`src/rtl/bounce_gen_if.sv`:
```
// Command handshake for bounce_gen: a clean target level offered with valid/ready.
interface bounce_gen_if;
  logic cmd_valid;
  logic cmd_level;
  logic cmd_ready;

  modport master (output cmd_valid, output cmd_level, input  cmd_ready);
  modport slave  (input  cmd_valid, input  cmd_level, output cmd_ready);
endinterface

```
`src/rtl/bounce_gen.sv`:
```
// Mechanical-contact emulator: drives a bouncy raw button that settles at the commanded level.
// Define BOUNCE_GEN_RANDOM_EN to stretch each toggle gap by an LFSR-derived random amount.
module bounce_gen #(
  parameter int          NUM_BOUNCES   = 3,
  parameter int          MIN_GAP       = 1000,
  parameter int          GAP_BITS      = 12,
  parameter int          SETTLE_CYCLES = 500_000,
  parameter logic        INIT_LEVEL    = 1'b0,
  parameter logic [15:0] LFSR_SEED     = 16'hACE1
) (
  input  logic         clk,
  input  logic         rst,
  bounce_gen_if.slave  cmd,
  output logic         button_raw,
  output logic         busy,
  output logic         done
);

  localparam int TW = (NUM_BOUNCES == 0) ? 1 : $clog2(2*NUM_BOUNCES + 1);

  typedef enum logic [1:0] {IDLE, BOUNCE, SETTLE} state_t;

  state_t        state;
  logic [31:0]   gap_cnt;
  logic [31:0]   settle_cnt;
  logic [TW-1:0] toggles_left;
  logic          target;
  logic [31:0]   gap;

`ifdef BOUNCE_GEN_RANDOM_EN
  logic [15:0] lfsr;

  // Galois form of x^16+x^14+x^13+x^11+1; free-running so gap sequence depends only on the seed
  always_ff @(posedge clk) begin
    if (rst) lfsr <= LFSR_SEED;
    else     lfsr <= {1'b0, lfsr[15:1]} ^ (lfsr[0] ? 16'hB400 : 16'h0000);
  end

  assign gap = 32'(MIN_GAP) + 32'(lfsr[GAP_BITS-1:0]);
`else
  assign gap = 32'(MIN_GAP);
`endif

  assign cmd.cmd_ready = (state == IDLE);

  always_ff @(posedge clk) begin
    if (rst) begin
      state        <= IDLE;
      button_raw   <= INIT_LEVEL;
      busy         <= 1'b0;
      done         <= 1'b0;
      gap_cnt      <= '0;
      settle_cnt   <= '0;
      toggles_left <= '0;
      target       <= INIT_LEVEL;
    end else begin
      done <= 1'b0;
      case (state)
        IDLE: begin
          if (cmd.cmd_valid) begin
            target <= cmd.cmd_level;
            if (cmd.cmd_level == button_raw) begin
              done <= 1'b1;
            end else begin
              // first edge lands on the accept edge itself
              button_raw   <= ~button_raw;
              toggles_left <= TW'(2*NUM_BOUNCES);
              gap_cnt      <= gap;
              busy         <= 1'b1;
              if (NUM_BOUNCES == 0) begin
                settle_cnt <= 32'(SETTLE_CYCLES);
                state      <= SETTLE;
              end else begin
                state      <= BOUNCE;
              end
            end
          end
        end
        BOUNCE: begin
          if (gap_cnt == 32'd1) begin
            gap_cnt      <= gap;
            toggles_left <= toggles_left - 1'b1;
            if (toggles_left == TW'(1)) begin
              // even toggle count, so this edge lands on the captured target
              button_raw <= target;
              settle_cnt <= 32'(SETTLE_CYCLES);
              state      <= SETTLE;
            end else begin
              button_raw <= ~button_raw;
            end
          end else begin
            gap_cnt <= gap_cnt - 32'd1;
          end
        end
        SETTLE: begin
          settle_cnt <= settle_cnt - 32'd1;
          if (settle_cnt == 32'd1) begin
            state <= IDLE;
            busy  <= 1'b0;
            done  <= 1'b1;
          end
        end
        default: begin
          state <= IDLE;
          busy  <= 1'b0;
        end
      endcase
    end
  end

endmodule

```
`src/flat_wrapper.sv`:
```
// flat-port wrapper written by rule: the top's interface ports become plain ports
module bounce_gen_flat 
#(
  parameter int          NUM_BOUNCES   = 3,
  parameter int          MIN_GAP       = 1000,
  parameter int          GAP_BITS      = 12,
  parameter int          SETTLE_CYCLES = 500_000,
  parameter logic        INIT_LEVEL    = 1'b0,
  parameter logic [15:0] LFSR_SEED     = 16'hACE1
)
  (clk, rst, button_raw, busy, done, cmd_cmd_valid, cmd_cmd_level, cmd_cmd_ready);
  bounce_gen_if cmd_i ();
  input  logic clk;
  input  logic rst;
  output logic button_raw;
  output logic busy;
  output logic done;
  input wire logic [$bits(cmd_i.cmd_valid)-1:0] cmd_cmd_valid;
  input wire logic [$bits(cmd_i.cmd_level)-1:0] cmd_cmd_level;
  output wire logic [$bits(cmd_i.cmd_ready)-1:0] cmd_cmd_ready;
  assign cmd_i.cmd_valid = cmd_cmd_valid;
  assign cmd_i.cmd_level = cmd_cmd_level;
  assign cmd_cmd_ready = cmd_i.cmd_ready;
  bounce_gen #(.NUM_BOUNCES(NUM_BOUNCES), .MIN_GAP(MIN_GAP), .GAP_BITS(GAP_BITS), .SETTLE_CYCLES(SETTLE_CYCLES), .INIT_LEVEL(INIT_LEVEL), .LFSR_SEED(LFSR_SEED)) u_core (.clk(clk), .rst(rst), .cmd(cmd_i), .button_raw(button_raw), .busy(busy), .done(done));
endmodule
```
`config.mk`:
```
export PLATFORM = asap7
export DESIGN_NAME = bounce_gen_flat
export DESIGN_NICKNAME = d
export VERILOG_FILES = /design/src/rtl/bounce_gen_if.sv /design/src/rtl/bounce_gen.sv /design/src/flat_wrapper.sv
export SDC_FILE = /design/constraint.sdc
export NUM_CORES = 1
export LEC_CHECK = 0
export ABC_AREA = 1
export BUFFER_PORTS_ARGS = -buffer_cell BUFx2_ASAP7_75t_R
export CORE_ASPECT_RATIO = 0.6
export CORE_MARGIN = 0.75
export CORE_UTILIZATION = 63
export CORNER = BC
export DETAILED_ROUTE_END_ITERATION = 6
export GPL_ROUTABILITY_DRIVEN = 0
export PLACE_DENSITY_LB_ADDON = 0.05
export SKIP_LAST_GASP = 1
export SLEW_MARGIN = 30
export SYNTH_ARGS = -nofsm -noshare
export SYNTH_HDL_FRONTEND = slang
export SYNTH_SLANG_ARGS = --single-unit
```
`constraint.sdc`:
```
# times in ps, capacitances in fF
create_clock -name clk -period 280 [get_ports clk]
set_input_delay 42 -clock clk [delete_from_list [all_inputs] [get_ports clk]]
set_output_delay 42 -clock clk [all_outputs]
set_load 3 [all_outputs]
```
# Yosys cells after proc, flatten, opt, wreduce, memory -nomap -nowiden
# Cells that the tools add are included.
# word_totals
ff_bits,73
latchBits,0
mem_bits_rw,0
rom_bits,0
in_bits,4
out_inout_bits,4
elab_cells,63
mem_count,0
# classes
add_sub_neg,3
mul,0
div_mod_pow,0
order_cmp,0
eq_ne,11
n_shift,0
n_mux,30
bitwise,2
reduce_logical,9
# op_table
op,count
$mux 32,5
$pmux 32 s2,2
$eq 32x1->1 const B,2
$sub 32x1->32 const B,2
$mux 1,10
$mux 2,5
$mux 3,3
$reduce_and 4->1,2
$ne 2x1->1 const B,3
$pmux 2 s3,1
$pmux 3 s2,1
$reduce_and 3->1,2
$reduce_and 5->1,1
$ne 2x2->1 const B,2
$pmux 1 s2,2
$reduce_bool 2->1,2
$eq 3x1->1 const B,1
$pmux 1 s3,1
$sub 3x1->3 const B,1
$eq 2x1->1 const B,1
$eq 2x2->1 const B,1
$logic_not 2->1,1
$not 1->1,2
$reduce_and 2->1,1
$eq 1x1->1,1

# Logic depth before layout (Yosys ltp)
# logic_depth
word_depth,4
depth_mapped,11

# Least setup slack after synthesis
# Ideal clock, no wire load.
# synth_timing
path_kind,reg-to-reg
startpoint,reg u_core.gap_cnt[14]
endpoint,reg u_core.settle_cnt[0]
t_arrival_ps,210.5
path_slack_ps,54.4
path_stages_with_launch,10
n_path_buf,1
period_less_slack_ps,225.6
path_cell_list,DFFHQNx1 -> NAND2x2 -> NOR2x2 -> NAND2x2 -> NOR2x2 -> NAND2x2 -> AOI21x1 -> BUFx4f -> NOR2x1 -> OA21x2
# synth_via
elab_chain_cells,3
# synth_rtl
item,line,source
start: declaration,bounce_gen.sv:24,logic [31:0] gap_cnt;
start signal: assignment,bounce_gen.sv:68,gap_cnt <= gap;
start signal: assignment,bounce_gen.sv:81,gap_cnt <= gap;
start signal: assignment,bounce_gen.sv:92,gap_cnt <= gap_cnt - 32'd1;
$eq 32x1->1,bounce_gen.sv:80,if (gap_cnt == 32'd1) begin
$ne 2x1->1 (no line),--,
$reduce_and 3->1 (no line),--,
end signal: assignment,bounce_gen.sv:71,settle_cnt <= 32'(SETTLE_CYCLES);
end signal: assignment,bounce_gen.sv:86,settle_cnt <= 32'(SETTLE_CYCLES);
end signal: assignment,bounce_gen.sv:96,settle_cnt <= settle_cnt - 32'd1;
end: declaration,bounce_gen.sv:25,logic [31:0] settle_cnt;
# Every way passes these cells.
# A chain may end at the register's enable or synchronous reset.

# Worst setup path after layout
# layout_timing
startpoint,reg u_core.settle_cnt[0]
endpoint,reg u_core.settle_cnt[21]
# layout_via
elab_chain_cells,2
# layout_rtl
item,line,source
$sub 32x1->32,bounce_gen.sv:96,
$pmux 32 s2,bounce_gen.sv:58,case (state)
# Every way passes these cells.

==> results.yml <==
drt:
  viasPerCell: 7.36
  ant_nets: 0
  dr.pass1.iters: 4
  drc: 0
  initialDrtViolationCount: 84
  drt-wirelength-per-cell_um: 2.04
  finalWirelength_mm: 1.46
  via_count: 5246
synthesis:
  synth_largest_area_cell: "DFFHQNx1"
  synth_nets: 641
  syn_inst: 637
  ys_warn_count: 1
  synth-seq-cells: 73
  synth_area_leaders: "DFFHQNx1, NAND2x1, NOR2x1"
  synth_area_um2: 75.4
  yosys.area.top_type_share_pct: 28.2
  ys_seq_area_share_pct: 28.2
  yosysUniqueCellTypes: 33
  syn_area_per_cell_um2: 0.118
timing:
  max_freq_ghz: 3.98
  drv_slew: 0
  fin_tns_setup_ps: 0
  slew_headroom_pct: 69.2
  fin_worst_skew_ps: 4.58
  worst_pin_slew_ps: 98.5
  fin_crit_ps: 251
  grt_setup_unrepaired: "no"
  finalHoldViolCount: 0
  setup_viol: 0
  fin_crit_sh_pct: 89.7
power_and_ir_drop:
  power_density_nw_per_um2: 23900
  p_leak_uw: 0.0525
  total_power_uw: 1890
  ir_worst_vdd_mv: 6.33
critical_path:
  required_ps: 317
  arrival_ps: 288
  path_cells: "NAND2x1 > NOR2x2 > NAND2x2 > NOR2x1 > NAND2x1 > NOR2x1 > XOR2x2 > NAND2x1 > AOI21x1"
  worst_path_max_delay_cell: "DFFHQNx1"
  cp_common_cell: "NAND2x1"
  path_max_fanout: 8
  startpoint_type: "flop"
  worstSetupPathType: "flop to flop"
  cpPeakStageDelay_ps: 55
  cp-end-kind: "flop"
clocking:
  cts_root_buf: "BUFx4"
  cts_tree: "done"
  insertion_delay_ps: 48
  postCtsHoldBufs: 0
  htree_levels: 3
  ctsResizeCount: 0
  cts_setup_buffers: 0
  ctsLongestPathBuffers: 2
  cts_num_sinks: 73
  cts_inserted_buffers: 9
  clk_pin_slew_ps: 19
place:
  io_buffers: 7
  dp_hpwl_mm: 1.11
grt:
  grt_overflow: 0
  grt_max_degree: 31
  grt_util_m4_pct: 3.95
  m2_usage_pct: 32.6
  use_m3_pct: 19.5
  grt_pass1_wl_mm: 2.31
  busiest_layer: "M2"
  grt_pass1_vias: 4731
  grt_usage_pct: 11.8
cells_and_area:
  nFillCells: 657
  final_common_cell: "NAND2x1"
  nNetsFinal: 650
  ff_latch_area_um2: 21.3
  multi_input_area_um2: 49.3
  area_growth_syn_to_layout_pct: 4.54
  final_util_pct: 66.8
  antenna_cells: 0
  layout_common_cells: "NAND2x1, NOR2x1, DFFHQNx1, INVx1, AOI21x1"
  drive_above_1_share_pct: 21.0
die:
  io-pin-count: 8
  die-area_um2: 156
  start_util_pct: 63.9
  coreArea_um2: 118
  dieHeight_um: 9.98
  num_rows: 31
  die_w_um: 15.6
job:
  max_cap_viol_count: 0
worst_hold_path:
  hp-class: "input pin to flop"
status:
  status: "finished clean"
==> kinds of logic (layout without fill, tap and decap cells) <==
kind of cell	count (synthesis)	after routing	synth area share (%)
compound gates	153	153	21.8
simple gates	305	305	39.7
flops	73	73	28.2
xor+xnor	18	18	3.83
buf+inv	88	102	6.46
==> cell usage after synthesis, drive strengths merged <==
library cell and count:
NAND2 127, NOR2 107, DFFHQN 73, INV 68
AOI21 57, AO21 36, OA21 29, OAI21 25
AND2 20, BUF 20, XOR2 15, NOR3 14
AND3 12, AND4 7, NAND3 5, OR4 5
OR2 3, OR5 3, XNOR2 3, OA211 2
OAI22 2, OR3 2, AO32 1, AOI22 1
==> area by class of cell <==
class,instances,area share [%]
Multi-Input combinational cell,476,62.5
Tap cell,62,2.29
Clock buffer,13,2.05
Timing Repair Buffer,18,1.94
Clock inverter,3,0.314
Sequential cell,73,27.0
Inverter,68,3.92
==> power by group <==
part / internal, uW / switching, uW / total, uW
Sequential: 482 / 66.7 / 548
Clock: 148 / 151 / 299
Combinational: 393 / 647 / 1040
==> final timing paths <==
path / start / end / slack, ps / cells past startpoint
hold reg to reg: u_core.gap_cnt[24] / u_core.gap_cnt[24] / 43 / 1
setup / recovery: u_core.settle_cnt[0] / u_core.settle_cnt[21] / 29 / 9
hold / removal: cmd_cmd_level / u_core.target / 15 / 2
setup reg to reg: u_core.settle_cnt[0] / u_core.settle_cnt[21] / 29 / 9
==> flip-flops by register name, summed over array words and instances (netlist names) <==
signal and flops:
u_core.target 1, u_core.settle_cnt 32, u_core.gap_cnt 32, u_core.busy 1
u_core.done 1, u_core.button_raw 1, u_core.state 2, u_core.toggles_left 3
==> critical path: cells and delay by family (launching register included) <==
family	cells	cell delay [ps]
compound gates	1	10
flops	1	55
xor+xnor	1	27
simple gates	7	145
==> through the flow <==
step	instances	hold WS [ps]	worst slack [ps]	cell area, um2
after floorplan	637	40.4	54.4	75.4
after global routing	713	12.7	23.0	78.8
after detailed placement	697	42.7	35.8	77.0
final	713	15.5	28.9	78.8
after CTS	713	14.5	34.6	78.8
after global placement	697	43.1	41.4	77.0
==> layer usage <==
layer  part of all wire (%)  routed length, um
M2                       45                655
M3                       41                600
M4                       13                189
M5                     0.69                 10
M6                        0                  0
M7                        0                  0
No activity file was read; power rests on OpenSTA's default activity.
